===== src/rtl/e203_longp_pkg.sv =====
// Shared types and sizing for the long-pipe completion tracker.
package e203_longp_pkg;

    localparam int LONGP_DEPTH  = 4;
    localparam int LONGP_ITAG_W = $clog2(LONGP_DEPTH);
    localparam int LONGP_XLEN   = 32;

    typedef struct packed {
        logic [LONGP_XLEN-1:0] wdat;
        logic                  err;
        logic [LONGP_XLEN-1:0] badaddr;
    } cmpl_payload_t;

    localparam int PLD_W = $bits(cmpl_payload_t);

    typedef enum logic {
        SRC_LSU = 1'b0,
        SRC_MDV = 1'b1
    } cmpl_src_e;

endpackage


===== src/rtl/e203_longp_cmpl_slot.sv =====
// One completion slot: done flag plus captured payload from either long pipe.
module e203_longp_cmpl_slot
    import e203_longp_pkg::*;
(
    input  logic             clk,
    input  logic             rst,
    input  logic             set_lsu_i,
    input  logic             set_mdv_i,
    input  logic             clr_i,
    input  logic [PLD_W-1:0] lsu_pld_i,
    input  logic [PLD_W-1:0] mdv_pld_i,
    output logic             done_o,
    output logic [PLD_W-1:0] pld_o
);

    logic             done_q, done_d;
    logic [PLD_W-1:0] pld_q, pld_d;
    cmpl_src_e        src_sel;

    // A new completion beats a retire clear of the same slot (tag re-allocated).
    always_comb begin
        done_d = done_q;
        if (set_lsu_i || set_mdv_i) begin
            done_d = 1'b1;
        end else if (clr_i) begin
            done_d = 1'b0;
        end
    end

    always_comb begin
        src_sel = set_lsu_i ? SRC_LSU : SRC_MDV;
        pld_d   = pld_q;
        if (set_lsu_i || set_mdv_i) begin
            pld_d = (src_sel == SRC_LSU) ? lsu_pld_i : mdv_pld_i;
        end
    end

    always_ff @(posedge clk or posedge rst) begin
        if (rst) begin
            done_q <= 1'b0;
        end else begin
            done_q <= done_d;
        end
    end

    // Payload is only meaningful while done is set, so it carries no reset.
    always_ff @(posedge clk) begin
        pld_q <= pld_d;
    end

    assign done_o = done_q;
    assign pld_o  = pld_q;

endmodule


===== src/rtl/e203_exu_longp_cmpl.sv =====
// Long-pipe completion side of the OITF: out-of-order capture, in-order retire.
module e203_exu_longp_cmpl
    import e203_longp_pkg::*;
#(
    parameter int DEPTH   = LONGP_DEPTH,
    parameter int ITAG_W  = LONGP_ITAG_W,
    parameter int RFIDX_W = 5,
    parameter int XLEN    = LONGP_XLEN,
    parameter int PC_W    = 32
) (
    input  logic               clk,
    input  logic               rst,
    input  logic               lsu_cmpl_valid,
    output logic               lsu_cmpl_ready,
    input  logic [ITAG_W-1:0]  lsu_cmpl_itag,
    input  logic [XLEN-1:0]    lsu_cmpl_wdat,
    input  logic               lsu_cmpl_err,
    input  logic [XLEN-1:0]    lsu_cmpl_badaddr,
    input  logic               mdv_cmpl_valid,
    output logic               mdv_cmpl_ready,
    input  logic [ITAG_W-1:0]  mdv_cmpl_itag,
    input  logic [XLEN-1:0]    mdv_cmpl_wdat,
    input  logic [ITAG_W-1:0]  oitf_ret_ptr,
    input  logic [RFIDX_W-1:0] oitf_ret_rdidx,
    input  logic               oitf_ret_rdwen,
    input  logic               oitf_ret_rdfpu,
    input  logic [PC_W-1:0]    oitf_ret_pc,
    input  logic               oitf_empty,
    output logic               oitf_ret_ena,
    output logic               wbck_o_valid,
    input  logic               wbck_o_ready,
    output logic [RFIDX_W-1:0] wbck_o_rdidx,
    output logic               wbck_o_rdfpu,
    output logic [XLEN-1:0]    wbck_o_wdat,
    output logic               excp_o_valid,
    input  logic               excp_o_ready,
    output logic [PC_W-1:0]    excp_o_pc,
    output logic [XLEN-1:0]    excp_o_badaddr
);

    logic [DEPTH-1:0] done_vec;
    logic [PLD_W-1:0] slot_pld [DEPTH];
    cmpl_payload_t    lsu_pld, mdv_pld, head_pld;
    logic             lsu_fire, mdv_fire, head_done, retire;

    assign lsu_cmpl_ready = ~done_vec[lsu_cmpl_itag];
    assign mdv_cmpl_ready = ~done_vec[mdv_cmpl_itag];
    assign lsu_fire       = lsu_cmpl_valid & lsu_cmpl_ready;
    assign mdv_fire       = mdv_cmpl_valid & mdv_cmpl_ready;

    always_comb begin
        lsu_pld = '{wdat: lsu_cmpl_wdat, err: lsu_cmpl_err, badaddr: lsu_cmpl_badaddr};
        mdv_pld = '{wdat: mdv_cmpl_wdat, err: 1'b0, badaddr: '0};
    end

    for (genvar i = 0; i < DEPTH; i++) begin : g_slot
        e203_longp_cmpl_slot u_slot (
            .clk       (clk),
            .rst       (rst),
            .set_lsu_i (lsu_fire && (lsu_cmpl_itag == ITAG_W'(i))),
            .set_mdv_i (mdv_fire && (mdv_cmpl_itag == ITAG_W'(i))),
            .clr_i     (retire && (oitf_ret_ptr == ITAG_W'(i))),
            .lsu_pld_i (lsu_pld),
            .mdv_pld_i (mdv_pld),
            .done_o    (done_vec[i]),
            .pld_o     (slot_pld[i])
        );
    end

    // Valid/ready: a request holds valid with stable payload until ready is seen;
    // the transfer (and the retire) happens on the cycle both are high.
    always_comb begin
        head_pld  = cmpl_payload_t'(slot_pld[oitf_ret_ptr]);
        head_done = done_vec[oitf_ret_ptr] & ~oitf_empty;
        excp_o_valid = head_done & head_pld.err;
        wbck_o_valid = head_done & ~head_pld.err & oitf_ret_rdwen;
        if (head_pld.err) begin
            retire = head_done & excp_o_ready;
        end else if (oitf_ret_rdwen) begin
            retire = head_done & wbck_o_ready;
        end else begin
            retire = head_done;
        end
    end

    assign oitf_ret_ena   = retire;
    assign wbck_o_rdidx   = oitf_ret_rdidx;
    assign wbck_o_rdfpu   = oitf_ret_rdfpu;
    assign wbck_o_wdat    = head_pld.wdat;
    assign excp_o_pc      = oitf_ret_pc;
    assign excp_o_badaddr = head_pld.badaddr;

    a_no_same_tag: assert property (@(posedge clk) disable iff (rst)
        !(lsu_cmpl_valid && mdv_cmpl_valid && (lsu_cmpl_itag == mdv_cmpl_itag)));
    a_lsu_not_done: assert property (@(posedge clk) disable iff (rst)
        lsu_fire |-> !done_vec[lsu_cmpl_itag]);
    a_mdv_not_done: assert property (@(posedge clk) disable iff (rst)
        mdv_fire |-> !done_vec[mdv_cmpl_itag]);
    a_no_retire_empty: assert property (@(posedge clk) disable iff (rst)
        oitf_empty |-> !retire);

endmodule

===== config.mk =====
export PLATFORM = asap7
export DESIGN_NAME = e203_exu_longp_cmpl
export DESIGN_NICKNAME = d
export VERILOG_FILES = /design/src/rtl/e203_longp_pkg.sv /design/src/rtl/e203_longp_cmpl_slot.sv /design/src/rtl/e203_exu_longp_cmpl.sv
export SDC_FILE = /design/constraint.sdc
export NUM_CORES = 1
export LEC_CHECK = 0
export ABC_AREA = 0
export ABC_CLOCK_PERIOD_IN_PS = 320
export BUFFER_PORTS_ARGS = -buffer_cell BUFx2_ASAP7_75t_R
export CAP_MARGIN = 20
export CORE_ASPECT_RATIO = 0.6
export CORE_MARGIN = 2
export CORE_UTILIZATION = 45
export CORNER = TC
export CTS_CLUSTER_DIAMETER = 50
export DETAILED_ROUTE_END_ITERATION = 12
export GPL_TIMING_DRIVEN = 0
export PLACE_DENSITY = 0.74
export REMOVE_ABC_BUFFERS = 1
export SKIP_LAST_GASP = 1
export SYNTH_ARGS = -nofsm -noshare
export SYNTH_HDL_FRONTEND = slang
export SYNTH_SLANG_ARGS = --single-unit

===== constraint.sdc =====
# times in ps, capacitances in fF
create_clock -name clk -period 320 [get_ports clk]
set_input_delay 0 -clock clk [delete_from_list [all_inputs] [get_ports clk]]
set_output_delay 0 -clock clk [all_outputs]
set_load 5 [all_outputs]

==> flow_summary.yaml, run 1 <==
synthesis:
  synth_comb_area_leader: "compound AO/OA/AOI/OAI gates"
  yosysWarnings: 1
  ys_top_cells_by_area: "DFFHQNx1 39%, AO21x1 14%, AO22x1 6.8%, AND2x2 6.5%, BUFx2 5.2%"
  netlist.area_leader.share: 0.3873
  synth_compound_area_frac: 0.3119
  synthAdderAreaFrac: 0
  syn_inst: 1621
  seq_area_frac_synth: 0.3951
  synthXorXnorAreaFrac: 0
  ys_types: 26
  synthSimpleGateAreaFrac: 0.1767
  yosys_register_bits: 264
  synth_area_leader_cell: "DFFHQNx1"
  netlist_area_um2: 195.8
  synth.avg_cell_area_um2: 0.1208
setup_path:
  critPathSlowestCell: "OR4x2"
  required_ps: 395
  crit_type: "reg2reg"
  worst_setup_path_start_kind: "flip-flop"
  cp.arrival_ps: 395
  critical_path.cell_chain: "INVx2, OR4x2, BUFx10, BUFx6f, AO21x1, AO21x1"
  critPathBufInv: 3
  cp_top_family: "buffers and inverters"
  cp_max_fo: 18
  endpoint_kind: "flip-flop"
  path_common_cell: "AO21x1"
  critPathMaxStageDelay_ps: 76
global_route:
  grt_max_degree: 96
  grt_pass1_wl_um: 8058
  grt_overflow: 0
  first_global_vias: 14940
  grt_usage: 0.09895
sta:
  post-route-min-period_ps: 320.0
  clock-skew-final_ps: 9.410
  hold_ws_ps: 0.1335
  tightestPinTransition_ps: 269.3
  drv_slew: 0
  finalHoldViolCount: 0
  rsz0062_at_grt: "yes"
  relSlewSlack: 0.1586
  setup_ws_ps: -0.004552
  fmax_ghz: 3.125
  fin_crit_sh: 1.000
  tns_ps: -0.004552
  setup_viol: 1
power_and_ir_drop:
  leakage_nw: 218.6
  p_total_mw: 4.821
  power_density_nw_per_um2: 19710
  vdd_drop_max_mv: 8.551
floorplanning:
  coreArea_um2: 427.5
  ios: 256
  row_count: 59
  die_y_um: 20.16
  dieArea_um2: 623.3
  fp.dieW_um: 30.93
  initial_core_util: 0.4579
placed_design:
  dp_hpwl_um: 3122
  gp_congestion: 0.5333
  portBuffers: 179
run_status:
  status: "finished with violations"
  violations: "setup timing"
drt:
  vias: 16620
  routedWlPerCell_um: 2.432
  ant_nets: 0
  drtPass1Iterations: 4
  drc: 0
  first_iter_violations: 335
  via_per_inst: 7.339
  routed_wl_um: 5506
clock_network:
  cts.clk_slew.worst_paths_ps: 21
  cts.htree.levels: 1
  clk_path_buf_depth: 3
  insertion_delay_ps: 86
  cts_inserted_buffers: 15
  cts_tree: "built"
  clock-sinks: 264
  cts-root-buf: "BUFx8"
finish:
  final_cell_mix: "575 x BUFx2, 324 x AO21x1, 260 x DFFHQNx1"
  final_util: 0.5723
  syn_to_final_growth_pct: 24.99
  nets: 2258
  diodes: 0
  layout_commonest_cell: "BUFx2"
  layout-drive-gt1-share: 0.4594
run:
  maxCapViolations: 0
min_path:
  hold_path.class: "in2out"
-- per-layer routing --
layer  track usage  wire, um  vias up
M3          0.1918      2500     1199
M2          0.2402      2096     8801
M5         0.01679       197       40
M4         0.02783       667      219
M7               0         0        -
M6        0.008103        42        4
M1               -         -     6352
-- cell type report --
cell class / instances / area (um^2)
Tap cell: 148 / 4.316
Clock inverter: 6 / 1.021
Clock buffer: 18 / 4.768
Inverter: 216 / 9.623
Timing Repair Buffer: 630 / 50.49
Tie cell: 4 / 0.1750
Fill cell: 2119 / 182.9
Sequential cell: 264 / 77.33
Multi-Input combinational cell: 978 / 96.94
-- final timing paths --
check	endpoint	start	slack, ps	cells past startpoint
max	g_slot[0].u_slot.pld_o[53]	g_slot[0].u_slot.done_o	-0.005	6
min	wbck_o_rdfpu	oitf_ret_rdfpu	0.1	0
max reg2reg	g_slot[0].u_slot.pld_o[53]	g_slot[0].u_slot.done_o	-0.005	6
min reg2reg	g_slot[0].u_slot.pld_o[21]	g_slot[0].u_slot.pld_o[21]	63	2
max in group asynchronous	g_slot[1].u_slot.done_o	rst	283	8
min in group asynchronous	g_slot[3].u_slot.done_o	rst	15	8
-- kinds of logic (layout without fill, tap and decap cells) --
group / Yosys count / after routing
buffers and inverters: 384 / 870
DFF: 264 / 264
and+or+nand+nor: 393 / 399
AOI/OAI and AO/OA: 579 / 579
other: 1 / 4
-- worst register-to-register path, stage by stage, from the launching register on --
cell	delay, ps
DFFASRHQNx1	72
INVx2	24
OR4x2	77
BUFx10	53
BUFx6f	34
AO21x1	29
AO21x1	21
-- power by group --
group / internal, mW / leakage (nW) / switching, mW
Sequential: 1.91 / 60.0 / 0.259
Clock: 0.324 / 8.08 / 0.358
Combinational: 1.06 / 151 / 0.907
-- flip-flops by register name, indices dropped and copies added, names as in the netlist --
name and flops:
g_slot.u_slot.done_o 4, g_slot.u_slot.pld_o 260
-- through the flow --
stage               area [um^2]  setup slack, ps  std cells
floorplan                 182.6           -323.0       1456
global placement          200.0           -647.2       1783
detailed placement        205.7           -206.2       1811
CTS                       240.2           -40.52       2217
global route              244.7           -6.896       2264
finish                    244.7        -0.004552       2264
-- synthesized netlist by cell type, drive strengths merged --
library cell and count:
AO21 324, DFFHQN 260, INV 216, BUF 168, AND2 146, AO22 132, NAND2 102, NOR2 102
OA211 73, OA21 30, AND3 29, AO222 16, AND4 6, AOI22 4, DFFASRHQN 4, OR2 3
OR4 3, OR3 2, TIEHI 1
-- repair_timing --
| action | 4_1_cts | 5_1_grt |
|---|---|---|
| pin swaps | 6 | 5 |
| hold buffers | 370 | 28 |
| setup buffers | 7 | 16 |
| endpoints found under the hold margin | 268 | 27 |
| resized for setup | 21 | 16 |
| cloned | 5 | 3 |
| endpoints found under the setup margin | 322 | 135 |
No activity file was read; power rests on OpenSTA's default activity.
==> inputs of run 2 (changes only) <==
==> constraint.sdc (replaced) <==
# times in ps, capacitances in fF
create_clock -name clk -period 320 [get_ports clk]
set_input_delay 32 -clock clk [delete_from_list [all_inputs] [get_ports clk]]
set_output_delay 32 -clock clk [all_outputs]
set_load 5 [all_outputs]
==> run 2 against run 1 <==
  * The run still ends with setup timing unresolved
  * Clock skew is 2.0 ps lower
  * Core utilization is 3.7 points lower
  * Global-route usage is 0.52 points lower
  * Die area stayed put
  * Register-to-register slack worse by 9 ps
  * Sequential power hardly changed
  * Clock-buffer cell count stayed put
  * Critical path depth is 1 higher
  * Largest power group unchanged
==> flow_summary.yaml, run 2 (synthesis gave the netlist of run 1 again) <==
setup_path:
  worst_setup_path_start_kind: "input pin"
  ff2ff_setup_slack_ps: -9
  required_ps: 288
  crit_type: "in2out"
  reg2reg_from: "g_slot[0].u_slot.done_o"
  endpoint_kind: "primary output"
  worst_r2r_endpoint: "g_slot[0].u_slot.pld_o[60]"
  cp_max_fo: 70
  reg2regPathDepth: 4
  cp.arrival_ps: 317
drt:
  vias: 15410
  via_per_inst: 7.657
  routed_wl_um: 5325
  first_iter_violations: 321
  drtPass1Iterations: 4
  drc: 0
  ant_nets: 0
  routedWlPerCell_um: 2.647
sta:
  drv_slew: 0
  finalHoldViolCount: 0
  rsz0062_at_grt: "yes"
  setup_ws_ps: -29.32
  fin_crit_sh: 1.092
  tightestPinTransition_ps: 179.9
  setup_viol: 27
  clock-skew-final_ps: 7.398
  post-route-min-period_ps: 349.3
  fmax_ghz: 2.863
  relSlewSlack: 0.4379
clock_network:
  cts.htree.levels: 1
  insertion_delay_ps: 85
  cts_tree: "built"
  clk_path_buf_depth: 3
  cts_inserted_buffers: 15
  cts-root-buf: "BUFx8"
  cts.clk_slew.worst_paths_ps: 22
  clock-sinks: 264
global_route:
  grt_max_degree: 96
  first_global_vias: 13580
  grt_usage: 0.09380
  grt_pass1_wl_um: 7569
  grt_overflow: 0
run_status:
  status: "finished with violations"
  violations: "setup timing"
placed_design:
  dp_hpwl_um: 3122
  placed_area_um2: 205.7
  post-place-ws_ps: -261.0
  portBuffers: 179
  dp.cells: 1811
  gp_congestion: 0.5333
min_path:
  min_to: "g_slot[1].u_slot.pld_o[6]"
  hold_path.class: "in2reg"
  worstHoldStart: "lsu_cmpl_badaddr[6]"
  holdPathStages: 4
finish:
  layout.cells.non_filler: 2012
  syn_to_final_growth_pct: 16.81
  nets: 2006
  final_cell_mix: "324 x AO21x1, 304 x BUFx2, 260 x DFFHQNx1"
  largest_reg_flops: 260
  layout-drive-gt1-share: 0.3884
  diodes: 0
  final_area_um2: 228.7
  layout_commonest_cell: "AO21x1"
floorplanning:
  dieArea_um2: 623.3
  row_count: 59
  coreArea_um2: 427.5
  fp.dieW_um: 30.93
  initial_core_util: 0.4579
  die_y_um: 20.16
  ios: 256
power_and_ir_drop:
  power_density_nw_per_um2: 20760
  vdd_drop_max_mv: 8.466
  p_total_mw: 4.747
  leakage_nw: 205.5
run:
  maxCapViolations: 0
[run 2: cell types whose count changed in the layout (fill, tap and decap cells not counted), moves of 3 or more]
| cell | change |
|---|---|
| BUFx12f | +3 |
| BUFx2 | -271 |
| BUFx16f | +3 |
| OR2x4 | -3 |
| BUFx3 | +9 |
[run 2: worst max-delay path: stages]
cell	delay, ps
BUFx10	30
INVx13	17
BUFx16f	26
OA211x2	60
OR4x1	33
OA211x2	40
BUFx6f	22
[run 2: area by class of cell]
type                       count  area (um^2)
multi-input combinational    977        96.96
fill                        2164        198.9
clock buffer                  18        4.768
tie                            4       0.1750
timing repair buffer         378        34.31
sequential                   264        77.33
inverter                     216        9.667
timing repair inverter         1       0.1166
clock inverter                 6        1.021
tap                          148        4.316
[run 2: what timing repair did]
item,in CTS,in global routing
endpoints found under the setup margin,322,152
gates resized for setup,36,27
endpoints found under the hold margin,264,4
pin swaps,9,16
cloned,6,9
hold buffers,130,1
setup buffers,14,18
[run 2: worst max path at each step]
stage	from	to	slack, ps
finish	oitf_ret_ptr[0]	oitf_ret_ena	-29
global route	oitf_ret_ptr[0]	oitf_ret_ena	-35
global placement	g_slot[2].u_slot.done_o	g_slot[2].u_slot.pld_o[40]	-647
CTS	g_slot[2].u_slot.pld_o[32]	oitf_ret_ena	-15
detailed placement	oitf_ret_ptr[0]	oitf_ret_ena	-261
floorplan	g_slot[2].u_slot.done_o	g_slot[2].u_slot.pld_o[33]	-323
[run 2: metal layers]
layer  vias up  global-route usage  wire, um
M3        1146              0.1719      2283
M4         207             0.03099       705
M1        5845                   -         -
M5          42             0.01933       216
M2        8161              0.2320      2076
M7           -                   0         0
M6           4            0.008103        42
[run 2: report_power, final]
part | switching (mW) | internal (mW)
combinational | 0.883 | 1.02
sequential | 0.256 | 1.91
clock | 0.358 | 0.324
[run 2: per-stage QoR]
| stage | hold slack [ps] | TNS [ps] | utilization |
|---|---|---|---|
| 2_1_floorplan | 19.45 | -39926 | - |
| 3_3_place_gp | 39.18 | -127815 | 0.4678 |
| 3_5_place_dp | 38.96 | -33361 | 0.4812 |
| 4_1_cts | 3.609 | -43.27 | 0.5233 |
| 5_1_grt | 0.9017 | -500.2 | 0.5348 |
| 6_report | 4.770 | -337.7 | 0.5348 |
==> inputs of run 3 (changes only) <==
--- a/config.mk
+++ b/config.mk
@@ -16,6 +16,7 @@
 export CTS_CLUSTER_DIAMETER = 50
 export DETAILED_ROUTE_END_ITERATION = 12
 export GPL_TIMING_DRIVEN = 0
+export MAX_ROUTING_LAYER = M5
 export PLACE_DENSITY = 0.74
 export REMOVE_ABC_BUFFERS = 1
 export SKIP_LAST_GASP = 1
==> run 3 against run 2 <==
  * The flow still finishes with violations (setup timing)
  * Wire length up 0.23%
  * Core utilization down 0.17 points
  * Worst hold slack better by 0.21 ps
  * Combinational power about the same
  * Total power about the same
  * First-iteration DRC count down 16%
  * Register-to-register slack better by 9 ps
  * Largest cell class unchanged
  * Largest power group unchanged
==> flow_summary.yaml, run 3 (synthesis gave the netlist of run 1 again) <==
run_status:
  status: "finished with violations"
  violations: "setup timing"
floorplanning:
  ios: 256
  initial_core_util: 0.4579
  fp.dieW_um: 30.93
  row_count: 59
  die_y_um: 20.16
  dieArea_um2: 623.3
  coreArea_um2: 427.5
finish:
  layout-drive-gt1-share: 0.3856
  diodes: 0
  layout_commonest_cell: "AO21x1"
  nets: 2004
  syn_to_final_growth_pct: 16.45
  final_cell_mix: "324 x AO21x1, 301 x BUFx2, 260 x DFFHQNx1"
  final_area_um2: 227.9
  layout.cells.non_filler: 2010
  largest_reg_flops: 260
  final_util: 0.5332
global_route:
  grt_usage: 0.1225
  grtUsagem4: 0.03526
  use_m3: 0.1704
  grt_max_degree: 96
  first_global_vias: 13620
  top_usage_layer: "M2"
  grt_pass1_wl_um: 7577
  grt_overflow: 0
  grt_use_m2: 0.2325
sta:
  finalHoldViolCount: 0
  fmax_ghz: 3.016
  post-route-min-period_ps: 331.6
  relSlewSlack: 0.2720
  drv_slew: 0
  clock-skew-final_ps: 8.029
  tightestPinTransition_ps: 233.0
  rsz0062_at_grt: "yes"
  tns_ps: -40.58
  setup_viol: 10
  setup_ws_ps: -11.61
  fin_crit_sh: 1.036
  hold_ws_ps: 4.984
setup_path:
  required_ps: 288
  cp.arrival_ps: 300
  worst_setup_path_start_kind: "flip-flop"
  critPathMaxStageDelay_ps: 58
  path_common_cell: "OA211x2"
  critical_path.cell_chain: "NAND2x1, OA211x2, OR4x1, OA211x2, BUFx6f"
  critPathSlowestCell: "DFFHQNx1"
  endpoint_kind: "primary output"
  crit_type: "reg2out"
  cp_max_fo: 2
clock_network:
  cts_tree: "built"
  cts-root-buf: "BUFx8"
  cts.htree.levels: 1
  cts.clk_slew.worst_paths_ps: 21
  insertion_delay_ps: 85
  clock-sinks: 264
  clk_path_buf_depth: 3
  cts_inserted_buffers: 15
power_and_ir_drop:
  p_total_mw: 4.743
  leakage_nw: 204.3
  vdd_drop_max_mv: 8.502
  power_density_nw_per_um2: 20810
drt:
  first_iter_violations: 269
  drtPass1Iterations: 5
  routedWlPerCell_um: 2.655
  drc: 0
  routed_wl_um: 5337
  vias: 15280
  via_per_inst: 7.601
  ant_nets: 0
min_path:
  hold_path.class: "in2reg"
run:
  maxCapViolations: 0
placed_design:
  placed_area_um2: 205.7
  dp_hpwl_um: 3122
  gp_congestion: 0.5774
  portBuffers: 179
  dp.cells: 1811
  post-place-ws_ps: -261.2
==> run 3: power breakdown <==
| part | total, mW | internal, mW | switching, mW | leakage [nW] |
|---|---|---|---|---|
| sequential | 2.16 | 1.91 | 0.255 | 60.0 |
| clock | 0.681 | 0.324 | 0.357 | 8.08 |
| combinational | 1.90 | 1.02 | 0.883 | 136 |
==> run 3: per-layer routing <==
metal  share of wire  vias up  wire length, um
M1                 -     5844                -
M3              0.42     1137             2254
M7                 0        -                0
M4              0.14      236              737
M6                 0        0                0
M5             0.045        0              239
M2              0.39     8062             2105
==> run 3: final timing paths <==
path / from / endpoint / cells past startpoint / slack (ps)
worst max-delay path: g_slot[3].u_slot.pld_o[32] / oitf_ret_ena / 5 / -12
worst min-delay path: lsu_cmpl_badaddr[23] / g_slot[1].u_slot.pld_o[23] / 4 / 5
worst max register to register: g_slot[0].u_slot.done_o / g_slot[0].u_slot.pld_o[20] / 5 / 0.4
worst min register to register: g_slot[0].u_slot.pld_o[21] / g_slot[0].u_slot.pld_o[21] / 2 / 63
max in group asynchronous: rst / g_slot[1].u_slot.done_o / 6 / 288
min in group asynchronous: rst / g_slot[3].u_slot.done_o / 6 / 11
==> run 3: layout make-up <==
type | instances | area [um^2]
fill | 2173 | 199.6
inverter | 216 | 9.667
tap | 148 | 4.316
clock inverter | 6 | 1.021
timing repair inverter | 1 | 0.1166
sequential | 264 | 77.33
timing repair buffer | 375 | 33.62
multi-input combinational | 978 | 96.93
clock buffer | 18 | 4.768
tie | 4 | 0.1750
==> run 3: repair_timing <==
item,CTS,global route
pin swaps,9,12
gates cloned,6,9
setup endpoints to repair,322,134
setup buffers,14,16
resized for setup,36,21
endpoints found under the hold margin,264,0
hold buffers,130,0
==> run 3: worst max-delay path, delay by kind of cell (launching register included) <==
family / cells / cell delay (ps)
buffers and inverters: 1 / 22
AND/OR/NAND/NOR: 2 / 48
AO/OA/AOI/OAI: 2 / 85
flip-flops: 1 / 58
